File: config.mk
export PLATFORM = asap7
export DESIGN_NAME = cpu_controller_flat
export DESIGN_NICKNAME = d
export VERILOG_FILES = /design/src/rtl/cpu_controller_if.sv /design/src/rtl/cpu_controller.sv /design/src/flat_wrapper.sv
export SDC_FILE = /design/constraint.sdc
export NUM_CORES = 1
export LEC_CHECK = 0
export ABC_AREA = 1
export BUFFER_PORTS_ARGS = -buffer_cell BUFx2_ASAP7_75t_R
export CORE_AREA = 1.2 1.2 5.3 5.5
export CORNER = TC
export CTS_CLUSTER_DIAMETER = 25
export CTS_CLUSTER_SIZE = 24
export DETAILED_ROUTE_END_ITERATION = 8
export DIE_AREA = 0 0 6.5 6.7
export PLACE_DENSITY = 0.69
export SLEW_MARGIN = 20
export SYNTH_ARGS = -nofsm -noshare
export SYNTH_HDL_FRONTEND = slang
export SYNTH_SLANG_ARGS = --single-unit
File: constraint.sdc
# times in ps, capacitances in fF
create_clock -name clk -period 260 [get_ports clk]
set_clock_uncertainty 15 [all_clocks]
set_input_delay 39 -clock clk [delete_from_list [all_inputs] [get_ports clk]]
set_output_delay 39 -clock clk [all_outputs]
set_load 2 [all_outputs]
File: src/rtl/cpu_controller_if.sv
// Controller <-> datapath strobe bundle for the 8-bit accumulator CPU.
// step exists only when CTRL_SINGLE_STEP_EN is defined.
interface cpu_controller_if #(
    parameter int OP_W    = 3,
    parameter int PHASE_W = 4
);
    logic [OP_W-1:0]    opcode;
    logic               zero;
`ifdef CTRL_SINGLE_STEP_EN
    logic               step;
`endif
    logic               sel;
    logic               rd;
    logic               ld_ir;
    logic               inc_pc;
    logic               ld_pc;
    logic               ld_ac;
    logic               wr;
    logic               data_e;
    logic               halt;
    logic [PHASE_W-1:0] phase;

    modport master (
        input  opcode, zero,
`ifdef CTRL_SINGLE_STEP_EN
        input  step,
`endif
        output sel, rd, ld_ir, inc_pc, ld_pc, ld_ac, wr, data_e, halt, phase
    );

    modport slave (
        output opcode, zero,
`ifdef CTRL_SINGLE_STEP_EN
        output step,
`endif
        input  sel, rd, ld_ir, inc_pc, ld_pc, ld_ac, wr, data_e, halt, phase
    );
endinterface

File: src/rtl/cpu_controller.sv
// Purpose: 8-phase instruction sequencer; decodes phase/opcode/zero into datapath strobes.
// Latency: 8 clk per instruction, strobes combinational from phase. Backpressure: none, except
// CTRL_SINGLE_STEP_EN adds bus.step, which gates leaving INST_ADDR.
module cpu_controller #(
    parameter int OP_W    = 3,
    parameter int PHASE_W = 4
) (
    input  logic              clk,
    input  logic              rst,
    cpu_controller_if.master  bus
);
    typedef enum logic [PHASE_W-1:0] {
        INST_ADDR  = PHASE_W'(0),
        INST_FETCH = PHASE_W'(1),
        INST_LOAD  = PHASE_W'(2),
        IDLE       = PHASE_W'(3),
        OP_ADDR    = PHASE_W'(4),
        OP_FETCH   = PHASE_W'(5),
        ALU_OP     = PHASE_W'(6),
        STORE      = PHASE_W'(7),
        HALTED     = PHASE_W'(8)
    } state_t;

    localparam logic [OP_W-1:0] OP_HLT = OP_W'(0);
    localparam logic [OP_W-1:0] OP_SKZ = OP_W'(1);
    localparam logic [OP_W-1:0] OP_ADD = OP_W'(2);
    localparam logic [OP_W-1:0] OP_AND = OP_W'(3);
    localparam logic [OP_W-1:0] OP_XOR = OP_W'(4);
    localparam logic [OP_W-1:0] OP_LDA = OP_W'(5);
    localparam logic [OP_W-1:0] OP_STO = OP_W'(6);
    localparam logic [OP_W-1:0] OP_JMP = OP_W'(7);

    state_t phase_q;
    state_t phase_d;
    logic   alu_op;
    logic   is_hlt;
    logic   is_skz;
    logic   is_sto;
    logic   is_jmp;

    always_ff @(posedge clk or posedge rst) begin
        if (rst) begin
            phase_q <= INST_ADDR;
        end else begin
            phase_q <= phase_d;
        end
    end

    always_comb begin
        alu_op = (bus.opcode == OP_ADD) || (bus.opcode == OP_AND) ||
                 (bus.opcode == OP_XOR) || (bus.opcode == OP_LDA);
        is_hlt = (bus.opcode == OP_HLT);
        is_skz = (bus.opcode == OP_SKZ);
        is_sto = (bus.opcode == OP_STO);
        is_jmp = (bus.opcode == OP_JMP);
    end

    always_comb begin
        phase_d    = INST_ADDR;
        bus.sel    = 1'b0;
        bus.rd     = 1'b0;
        bus.ld_ir  = 1'b0;
        bus.inc_pc = 1'b0;
        bus.ld_pc  = 1'b0;
        bus.ld_ac  = 1'b0;
        bus.wr     = 1'b0;
        bus.data_e = 1'b0;
        bus.halt   = 1'b0;
        bus.phase  = phase_q;

        case (phase_q)
            INST_ADDR: begin
                bus.sel = 1'b1;
`ifdef CTRL_SINGLE_STEP_EN
                phase_d = bus.step ? INST_FETCH : INST_ADDR;
`else
                phase_d = INST_FETCH;
`endif
            end
            INST_FETCH: begin
                bus.sel = 1'b1;
                bus.rd  = 1'b1;
                phase_d = INST_LOAD;
            end
            INST_LOAD: begin
                bus.sel   = 1'b1;
                bus.rd    = 1'b1;
                bus.ld_ir = 1'b1;
                phase_d   = IDLE;
            end
            IDLE: begin
                // ld_ir stays high so the IR holds its freshly captured value
                bus.sel   = 1'b1;
                bus.rd    = 1'b1;
                bus.ld_ir = 1'b1;
                phase_d   = OP_ADDR;
            end
            OP_ADDR: begin
                bus.inc_pc = !is_hlt;
                bus.halt   = is_hlt;
                phase_d    = is_hlt ? HALTED : OP_FETCH;
            end
            OP_FETCH: begin
                bus.rd  = alu_op;
                phase_d = ALU_OP;
            end
            ALU_OP: begin
                // SKZ on zero skips the next word with a second PC increment
                bus.rd     = alu_op;
                bus.inc_pc = is_skz && bus.zero;
                bus.ld_pc  = is_jmp;
                bus.data_e = is_sto;
                phase_d    = STORE;
            end
            STORE: begin
                bus.rd     = alu_op;
                bus.ld_ac  = alu_op;
                bus.ld_pc  = is_jmp;
                bus.wr     = is_sto;
                bus.data_e = is_sto;
                phase_d    = INST_ADDR;
            end
            HALTED: begin
                bus.halt = 1'b1;
                phase_d  = HALTED;
            end
            default: begin
                phase_d = INST_ADDR;
            end
        endcase
    end
endmodule

File: src/flat_wrapper.sv
// flat-port wrapper written by rule: the top's interface ports become plain ports
module cpu_controller_flat 
#(
    parameter int OP_W    = 3,
    parameter int PHASE_W = 4
)
  (clk, rst, bus_opcode, bus_zero, bus_sel, bus_rd, bus_ld_ir, bus_inc_pc, bus_ld_pc, bus_ld_ac, bus_wr, bus_data_e, bus_halt, bus_phase);
  cpu_controller_if #(.OP_W(OP_W), .PHASE_W(PHASE_W)) bus_i ();
  input  logic clk;
  input  logic rst;
  input wire logic [$bits(bus_i.opcode)-1:0] bus_opcode;
  input wire logic [$bits(bus_i.zero)-1:0] bus_zero;
  output wire logic [$bits(bus_i.sel)-1:0] bus_sel;
  output wire logic [$bits(bus_i.rd)-1:0] bus_rd;
  output wire logic [$bits(bus_i.ld_ir)-1:0] bus_ld_ir;
  output wire logic [$bits(bus_i.inc_pc)-1:0] bus_inc_pc;
  output wire logic [$bits(bus_i.ld_pc)-1:0] bus_ld_pc;
  output wire logic [$bits(bus_i.ld_ac)-1:0] bus_ld_ac;
  output wire logic [$bits(bus_i.wr)-1:0] bus_wr;
  output wire logic [$bits(bus_i.data_e)-1:0] bus_data_e;
  output wire logic [$bits(bus_i.halt)-1:0] bus_halt;
  output wire logic [$bits(bus_i.phase)-1:0] bus_phase;
  assign bus_i.opcode = bus_opcode;
  assign bus_i.zero = bus_zero;
  assign bus_sel = bus_i.sel;
  assign bus_rd = bus_i.rd;
  assign bus_ld_ir = bus_i.ld_ir;
  assign bus_inc_pc = bus_i.inc_pc;
  assign bus_ld_pc = bus_i.ld_pc;
  assign bus_ld_ac = bus_i.ld_ac;
  assign bus_wr = bus_i.wr;
  assign bus_data_e = bus_i.data_e;
  assign bus_halt = bus_i.halt;
  assign bus_phase = bus_i.phase;
  cpu_controller #(.OP_W(OP_W), .PHASE_W(PHASE_W)) u_core (.clk(clk), .rst(rst), .bus(bus_i));
endmodule
==> reports/results.tsv, run 1 <==
metric	value	unit
Iter 0 DRT Violations	10	
Clock Path Buffers	2	
vias	495	
Rows	15	
distinct cell type count after synthesis	20	
Final Hold Fails	0	
Required @ worst endpoint	206	ps
Horiz. Die Dim	6.50	um
Seq pwr share	0.156	
combinational power share	0.759	
CTS tree	built	
Area after DPL	7.90	um^2
routed len/inst	1.05	um
top cells by count, synth	INVx1 (8), OAI21x1 (5), DFFASRHQNx1 (4), NAND2x1 (4), NOR2x1 (4)	
Layout Nets	88	
Final Slew Violations	0	
largest net degree at the start of global routing	7	
syn_area_per_cell	0.124	um^2
Pwr Density	23000	mW/mm^2
Setup Slack @ Placement	11.7	ps
XOR/XNOR Fraction of Synth Area	0	
RSZ-0062 raised after global routing	yes	
vias per inst	4.50	
drt total wl	115	um
count leader, synth	INVx1	
vias in the first global route	479	
# H-tree levels	1	
core area	16.4	um^2
GP Congestion	0.454	
Yosys reg bits	4	
dpl hpwl	101	um
die area	43.6	um^2
I/O pin count	19	
CTS Root Cell	BUFx2	
Tightest Pin Transition	38.2	ps
top cells by area, synth	DFFASRHQNx1 (27%), OAI21x1 (10%), NAND2x2 (7.7%)	
Initial Util	0.348	
Placed Cells	97	
Synth area leader	DFFASRHQNx1	
Leak	0.00824	uW
fmax	3.88	GHz
simple-gate portion of the synthesized area	0.440	
Seq/Total Area, Yosys	0.266	
Psw	98.5	uW
outcome	finished clean	
post-synth top area share	0.266	
Final period util	0.992	
CTS Sinks	4	
P&R area growth vs syn	63.7	%
final instance area	9.33	um^2
switching portion of total power	0.459	
number of port buffers	18	
relative max-transition margin	0.881	
Hold/Removal Path Class	in -> async	
Final setup violation count	0	
Non-Filler Instances	110	
Die Height	6.70	um
Startpoint Class	register	
area share of fa/ha/maj cells after synthesis	0	
ys flop type	DFFASRHQNx1	
Compound-Gate Fraction of Synth Area	0.141	
share of layout cells above drive strength 1	0.575	
DR pass1 iterations	2	
ANT cells	0	
Int Pwr	116	uW
max FFs per register	4	
total gr overflow	0	
worst-skew pair later-pin latency	34	ps
CTS clk-pin slew, worst paths	9	ps
Routed Antenna Nets	0	
CP Class	reg -> out	
max-cap viol count	0	
maximum fanout along the worst path	6	
min Tclk post-route	258	ps
Setup crit end kind	output pin	
cell count after synthesis	46	
Peak VDD IR	0.00496	V
Yosys Warn Count	1	
main combinational cell family by area after synthesis	simple AND/OR/NAND/NOR gates	
Total GRT Usage	0.0351	
first-pass GRT wire length	189	um
CTS buffer count	3	
Synth async-reset ratio	1.00	
setup ws final	2.09	ps
Clock power frac	0.085	
Arr. time, crit path	204	ps
number of remaining DRC errors	0	
Syn Std Cell Area	5.70	um^2
==> power by group through the flow <==
| stage | Sequential (uW) | Combinational [uW] | Clock (uW) |
|---|---|---|---|
| 2_1_floorplan | 41.2 | 95.1 | 0 |
| 3_3_place_gp | 44.0 | 119 | 0 |
| 3_5_place_dp | 44.3 | 119 | 0 |
| 4_1_cts | 33.4 | 153 | 18.3 |
| 5_1_grt | 33.8 | 171 | 19.4 |
| 6_report | 33.4 | 163 | 18.2 |
==> cells in the final DEF (no fill, tap or decap), drive strengths merged, types with 2 or more instances in the layout <==
cell type / count
BUF: 33
INV: 10
NAND2: 7
OAI21: 5
NOR2: 5
DFFASRHQN: 4
TIEHI: 4
AND3: 3
AND2: 2
NOR3: 2
==> routing by layer <==
layer  vias to the layer above  wire (um)  GRT usage
M3                          25         55     0.0709
M7                           -          0          0
M5                           0         12     0.0257
M2                         255         38     0.0601
M6                           0          0          0
M1                         203          -          -
M4                          12         10     0.0165
==> logic make-up (layout without fill, tap and decap cells) <==
kind of cell    after synthesis  count (layout)
other cells                   1               4
flops                         4               4
buf+inv                      12              43
compound gates                7               7
simple gates                 22              22
==> metrics by stage <==
step	setup TNS [ps]	hold slack (ps)	util	power, uW
6_report	0	11.7	0.569	215
2_1_floorplan	0	11.5	-	136
5_1_grt	-12.8	11.8	0.569	225
3_5_place_dp	0	30.1	0.482	164
3_3_place_gp	0	29.7	0.482	163
4_1_cts	0	11.2	0.546	205
==> path summary, 6_finish.rpt <==
kind / startpoint / endpoint / slack (ps) / cells after the start
worst min-delay path: rst / u_core.bus.phase[0] / 12 / 3
max in group asynchronous: rst / u_core.bus.phase[3] / 205 / 3
worst min register to register: u_core.bus.phase[0] / u_core.bus.phase[1] / 74 / 3
min in group clk: bus_opcode[2] / u_core.bus.phase[3] / 55 / 5
worst max register to register: u_core.bus.phase[2] / u_core.bus.phase[0] / 59 / 7
worst max-delay path: u_core.bus.phase[0] / bus_inc_pc / 2 / 5
==> worst max-delay path: stages, from the launching register on <==
cell	delay, ps
DFFASRHQNx1	65
BUFx3	32
AND3x1	29
NAND2x1	10
OAI21x1	12
BUFx3	20
==> cell type report <==
| type | instances | area, um^2 |
|---|---|---|
| Clock buffer | 3 | 0.219 |
| Fill cell | 94 | 7.07 |
| Inverter | 10 | 0.583 |
| Multi-Input combinational cell | 29 | 3.31 |
| Sequential cell | 4 | 1.52 |
| Tap cell | 30 | 0.875 |
| Tie cell | 4 | 0.175 |
| Timing Repair Buffer | 30 | 2.65 |
==> repair_timing <==
item / CTS / global route
pin swaps: 4 / 3
setup buffers: 6 / 3
hold buffers: 1 / 0
gates resized for setup: 4 / 6
endpoints found under the hold margin: 4 / 0
endpoints found under the setup margin: 6 / 5
Power figures use the tool's default switching activity.
==> run 2, diff against run 1 <==
CELL_PAD_IN_SITES_DETAIL_PLACEMENT = 1   (was not set)
CELL_PAD_IN_SITES_GLOBAL_PLACEMENT = 2   (was not set)
CORE_AREA = not set   (was 1.2 1.2 5.3 5.5)
CORE_MARGIN = 1.2   (was not set)
CORE_UTILIZATION = 27   (was not set)
DIE_AREA = not set   (was 0 0 6.5 6.7)
PLACE_DENSITY = 0.83   (was 0.69)
==> reports/results.tsv, run 2 (synthesis results as in run 1) <==
metric	value	unit	change
GP Congestion	0.454		about the same
routed len/inst	1.20	um	+15%
Final Hold Fails	0		unchanged
Final period util	1.00		+0.0116
r2r setup slk	39	ps	-20 ps
CTS Sinks	4		unchanged
Hold/Removal Path Class	in -> async		
Setup crit end kind	output pin		
Iter 0 DRT Violations	5		-5
fmax	3.83	GHz	-1.2%
dpl hpwl	114	um	+13%
Final setup violation count	2		+2
Layout Nets	89		+1.1%
Routed Antenna Nets	0		unchanged
ANT cells	0		unchanged
max-cap viol count	0		unchanged
vias	501		+1.2%
total gr overflow	0		unchanged
CTS buffer count	3		unchanged
relative max-transition margin	0.858		-0.0222
crit-path cells	BUFx3 -> BUFx4f -> OR3x1 -> OAI21x1 -> BUFx3		
core area	19.6	um^2	+19%
Area after DPL	7.96	um^2	+0.74%
Int Pwr	117	uW	+1.2%
Seq pwr share	0.161		+0.005
Clock power frac	0.085		about the same
Tightest Pin Transition	45.3	ps	+7.11 ps
CTS tree	built		
Arr. time, crit path	207	ps	+3 ps
most used cell, CP	BUFx3		
# H-tree levels	1		unchanged
share of layout cells above drive strength 1	0.593		+0.0176
number of port buffers	18		unchanged
Pwr Density	23100	mW/mm^2	+0.41%
Max stage delay on crit path	59	ps	-6 ps
vias in the first global route	530		+11%
FILL cells	157		+67%
Required @ worst endpoint	206	ps	about the same
die area	48.9	um^2	+12%
setup ws final	-0.919	ps	-3.01 ps
final hold slack	10.3	ps	-1.35 ps
most frequent cells in the layout	BUFx2 (15), BUFx3 (15), INVx1 (6), OAI21x1 (5)		
CTS clk-pin slew, worst paths	10	ps	about the same
max FFs per register	4		unchanged
vias per inst	4.43		-1.5%
number of remaining DRC errors	0		unchanged
origin of the critical flop-to-flop path	u_core.bus.phase[1]		
switching portion of total power	0.468		+0.00826
min Tclk post-route	261	ps	+3.01 ps
Psw	103	uW	+4.6%
maximum fanout along the worst path	2		-4
drt total wl	136	um	+18%
RSZ-0062 raised after global routing	yes		
Rows	16		+1
Startpoint Class	register		
R2R depth	6		-1
Die Height	6.99	um	+4.4%
P&R area growth vs syn	67.5	%	
final instance area	9.55	um^2	+2.3%
largest net degree at the start of global routing	7		unchanged
critical path's top delay family	buffers and inverters		
worst-skew pair later-pin latency	34	ps	about the same
Leak	0.00845	uW	+2.5%
Clock Path Buffers	2		unchanged
Total GRT Usage	0.0373		+0.00228
Peak VDD IR	0.00432	V	-13%
sum of buffers and inverters on the critical path	3		+1
CP Class	reg -> out		
failing checks	setup timing		
outcome	finished with violations		
first-pass GRT wire length	226	um	+20%
Worst R2R End	u_core.bus.phase[2]		
I/O pin count	19		unchanged
DR pass1 iterations	2		unchanged
Initial Util	0.291		-0.0567
CP max-delay cell	DFFASRHQNx1		
Horiz. Die Dim	6.99	um	+7.6%
combinational power share	0.754		-0.005
CTS Root Cell	BUFx2		
Final Slew Violations	0		unchanged
CP Depth	5		unchanged
run 2: cell count changes in the layout (fill, tap and decap cells not counted), sizes merged:
| cell | change |
|---|---|
| BUF | +1 |
run 2: what timing repair did:
action                                  CTS  global route
endpoints found under the setup margin    7             7
cloned                                    0             0
gates resized for setup                   6             9
setup buffers                             7             3
endpoints found under the hold margin     4             0
hold buffers                              1             0
pin swaps                                 4             4
run 2: worst max-delay path by stage:
stage	from	endpoint	slack (ps)
CTS	u_core.bus.phase[2]	bus_halt	-0.4
global placement	u_core.bus.phase[3]	bus_ld_ac	12
finish	u_core.bus.phase[3]	bus_halt	-0.9
floorplan	u_core.bus.phase[1]	bus_inc_pc	38
detailed placement	u_core.bus.phase[2]	bus_inc_pc	13
global route	u_core.bus.phase[1]	bus_inc_pc	-10
run 2: metal layers:
layer / vias to the layer above / track usage / wire length, um
M7: - / 0 / 0
M4: 16 / 0.0160 / 10
M6: 0 / 0 / 0
M3: 24 / 0.0785 / 67
M2: 257 / 0.0623 / 44
M5: 0 / 0.0259 / 13
M1: 204 / - / -
run 2: tightest hold or removal path, cell delays in order:
cell and delay (ps):
BUFx2 15, BUFx2 17, INVx1 16
run 2: power by group through the flow:
stage	registers, uW	logic [uW]	clock network [uW]
after detailed placement	44.1	121	0
after global placement	43.9	121	0
after global routing	36.1	175	20.5
after floorplan	41.2	95.1	0
final	35.5	166	18.7
after CTS	35.4	156	19.0
run 2: metrics by stage:
stage / std cells / utilization / setup TNS, ps / setup slack [ps] / total power (uW)
after global placement: 99 / 0.406 / 0 / 11.7 / 165
after global routing: 113 / 0.487 / -35.8 / -10.4 / 232
after floorplan: 49 / - / 0 / 37.5 / 136
after CTS: 110 / 0.465 / -0.862 / -0.446 / 210
final: 113 / 0.487 / -1.75 / -0.919 / 220
after detailed placement: 99 / 0.406 / 0 / 12.7 / 165
run 2: cell type report:
class	instances	area [um^2]	area share
Clock buffer	3	0.219	0.0229
Sequential cell	4	1.52	0.159
Tie cell	4	0.175	0.0183
Multi-Input combinational cell	29	3.37	0.353
Tap cell	32	0.933	0.0977
Timing Repair Buffer	31	2.74	0.287
Inverter	10	0.598	0.0626
==> run 3, diff against run 2 <==
PLACE_DENSITY = 0.81   (was 0.83)
==> reports/results.tsv, run 3 (synthesis results as in run 1) <==
metric	value	unit	change
number of remaining DRC errors	0		unchanged
relative max-transition margin	0.784		-0.0744
P&R area growth vs syn	61.6	%	
total gr overflow	0		unchanged
vias per inst	4.44		about the same
Leak	0.00783	uW	-7.3%
Final setup violation count	4		+2
Setup Slack @ Placement	11.9	ps	-0.784 ps
failing checks	setup timing		
Total GRT Usage	0.0332		-0.00409
Routed Antenna Nets	0		unchanged
Arr. time, crit path	217	ps	+10 ps
Tightest Pin Transition	69.1	ps	+23.8 ps
CP max-delay cell	DFFASRHQNx1		
GP Congestion	0.453		-0.15%
Setup crit end kind	output pin		
number of port buffers	18		unchanged
share of layout cells above drive strength 1	0.575		-0.0176
crit-path cells	INVx4 -> NAND2x2 -> NOR2x2 -> INVx1 -> OAI21x1 -> BUFx3		
worst-skew pair later-pin latency	34	ps	about the same
most frequent cells in the layout	BUFx2 (16), BUFx3 (16), INVx1 (6), OAI21x1 (5)		
CTS tree	built		
CTS Root Cell	BUFx2		
Setup TNS Final	-23.5	ps	-21.7 ps
routed len/inst	1.13	um	-6.5%
drt total wl	126	um	-7.4%
max-cap viol count	0		unchanged
CTS Sinks	4		unchanged
sum of buffers and inverters on the critical path	3		unchanged
first-pass GRT wire length	203	um	-10%
ANT cells	0		unchanged
fmax	3.69	GHz	-3.6%
Iter 0 DRT Violations	11		+6
setup ws final	-10.8	ps	-9.86 ps
Layout Nets	88		-1.1%
Clock Path Buffers	2		unchanged
final instance area	9.21	um^2	-3.5%
Power Total	209	uW	-5.2%
Rows	16		unchanged
Max stage delay on crit path	84	ps	+25 ps
Peak VDD IR	0.00395	V	-8.6%
Final Hold Fails	0		unchanged
critical path's top delay family	flip-flops		
Final Slew Violations	0		unchanged
# H-tree levels	1		unchanged
dpl hpwl	107	um	-5.5%
die area	48.9	um^2	unchanged
I/O pin count	19		unchanged
maximum fanout along the worst path	4		+2
CTS clk-pin slew, worst paths	9	ps	about the same
core area	19.6	um^2	unchanged
vias	497		-0.80%
Initial Util	0.291		unchanged
Required @ worst endpoint	206	ps	about the same
Startpoint Class	register		
Die Height	6.99	um	unchanged
Pwr Density	22700	mW/mm^2	-1.8%
min Tclk post-route	271	ps	+9.86 ps
outcome	finished with violations		
Horiz. Die Dim	6.99	um	unchanged
max FFs per register	4		unchanged
vias in the first global route	531		+0.19%
RSZ-0062 raised after global routing	yes		
Area after DPL	7.96	um^2	unchanged
Hold/Removal Path Class	in -> async		
DR pass1 iterations	2		unchanged
Final period util	1.04		+0.0379
CP Class	reg -> out		
CTS buffer count	3		unchanged
largest net degree at the start of global routing	7		unchanged
-- run 3: layout make-up --
type | count | area, um^2
Sequential cell | 4 | 1.52
Tap cell | 32 | 0.933
Multi-Input combinational cell | 29 | 3.31
Inverter | 10 | 0.569
Fill cell | 144 | 10.4
Tie cell | 4 | 0.175
Timing Repair Buffer | 30 | 2.49
Clock buffer | 3 | 0.219
-- run 3: repair_timing --
item,4_1_cts,5_1_grt
setup endpoints to repair,7,8
pin swaps,4,2
hold endpoints to repair,4,0
resized for setup,6,2
setup buffers,5,4
hold buffers,1,0
-- run 3: power breakdown --
| part | switching (uW) | leakage, uW | internal (uW) |
|---|---|---|---|
| combinational | 78.1 | 0.00695 | 70.6 |
| clock | 6.89 | 0.000205 | 11.6 |
| sequential | 13.3 | 0.000678 | 28.5 |
| total | 98.3 | 0.00783 | 111 |
-- run 3: metrics by stage --
stage	utilization	std cells	hold WS, ps
2_1_floorplan	-	49	11.5
3_3_place_gp	0.406	99	29.7
3_5_place_dp	0.406	99	29.9
4_1_cts	0.451	108	11.1
5_1_grt	0.470	112	12.2
6_report	0.470	112	11.4
-- run 3: worst register-to-register path: stages (launching register included) --
cell and delay [ps]:
DFFASRHQNx1 84, INVx4 21, NAND2x2 14, NOR2x2 15, NAND2x2 12, BUFx3 21, NAND2x1 13
-- run 3: final timing paths --
| path | start | end | depth (start not counted) | slack, ps |
|---|---|---|---|---|
| max | u_core.bus.phase[2] | bus_halt | 6 | -11 |
| min in group clk | bus_opcode[2] | u_core.bus.phase[3] | 5 | 54 |
| min reg2reg | u_core.bus.phase[0] | u_core.bus.phase[1] | 3 | 75 |
| max in group asynchronous | rst | u_core.bus.phase[0] | 3 | 206 |
| min | rst | u_core.bus.phase[3] | 3 | 11 |
| max reg2reg | u_core.bus.phase[2] | u_core.bus.phase[0] | 6 | 46 |
-- run 3: routing by layer --
| layer | vias to the layer above | wire length, um | track usage |
|---|---|---|---|
| M2 | 258 | 44 | 0.0557 |
| M7 | - | 0 | 0 |
| M4 | 16 | 9 | 0.0118 |
| M5 | 0 | 15 | 0.0345 |
| M1 | 202 | - | - |
| M3 | 21 | 56 | 0.0630 |
| M6 | 0 | 0 | 0 |
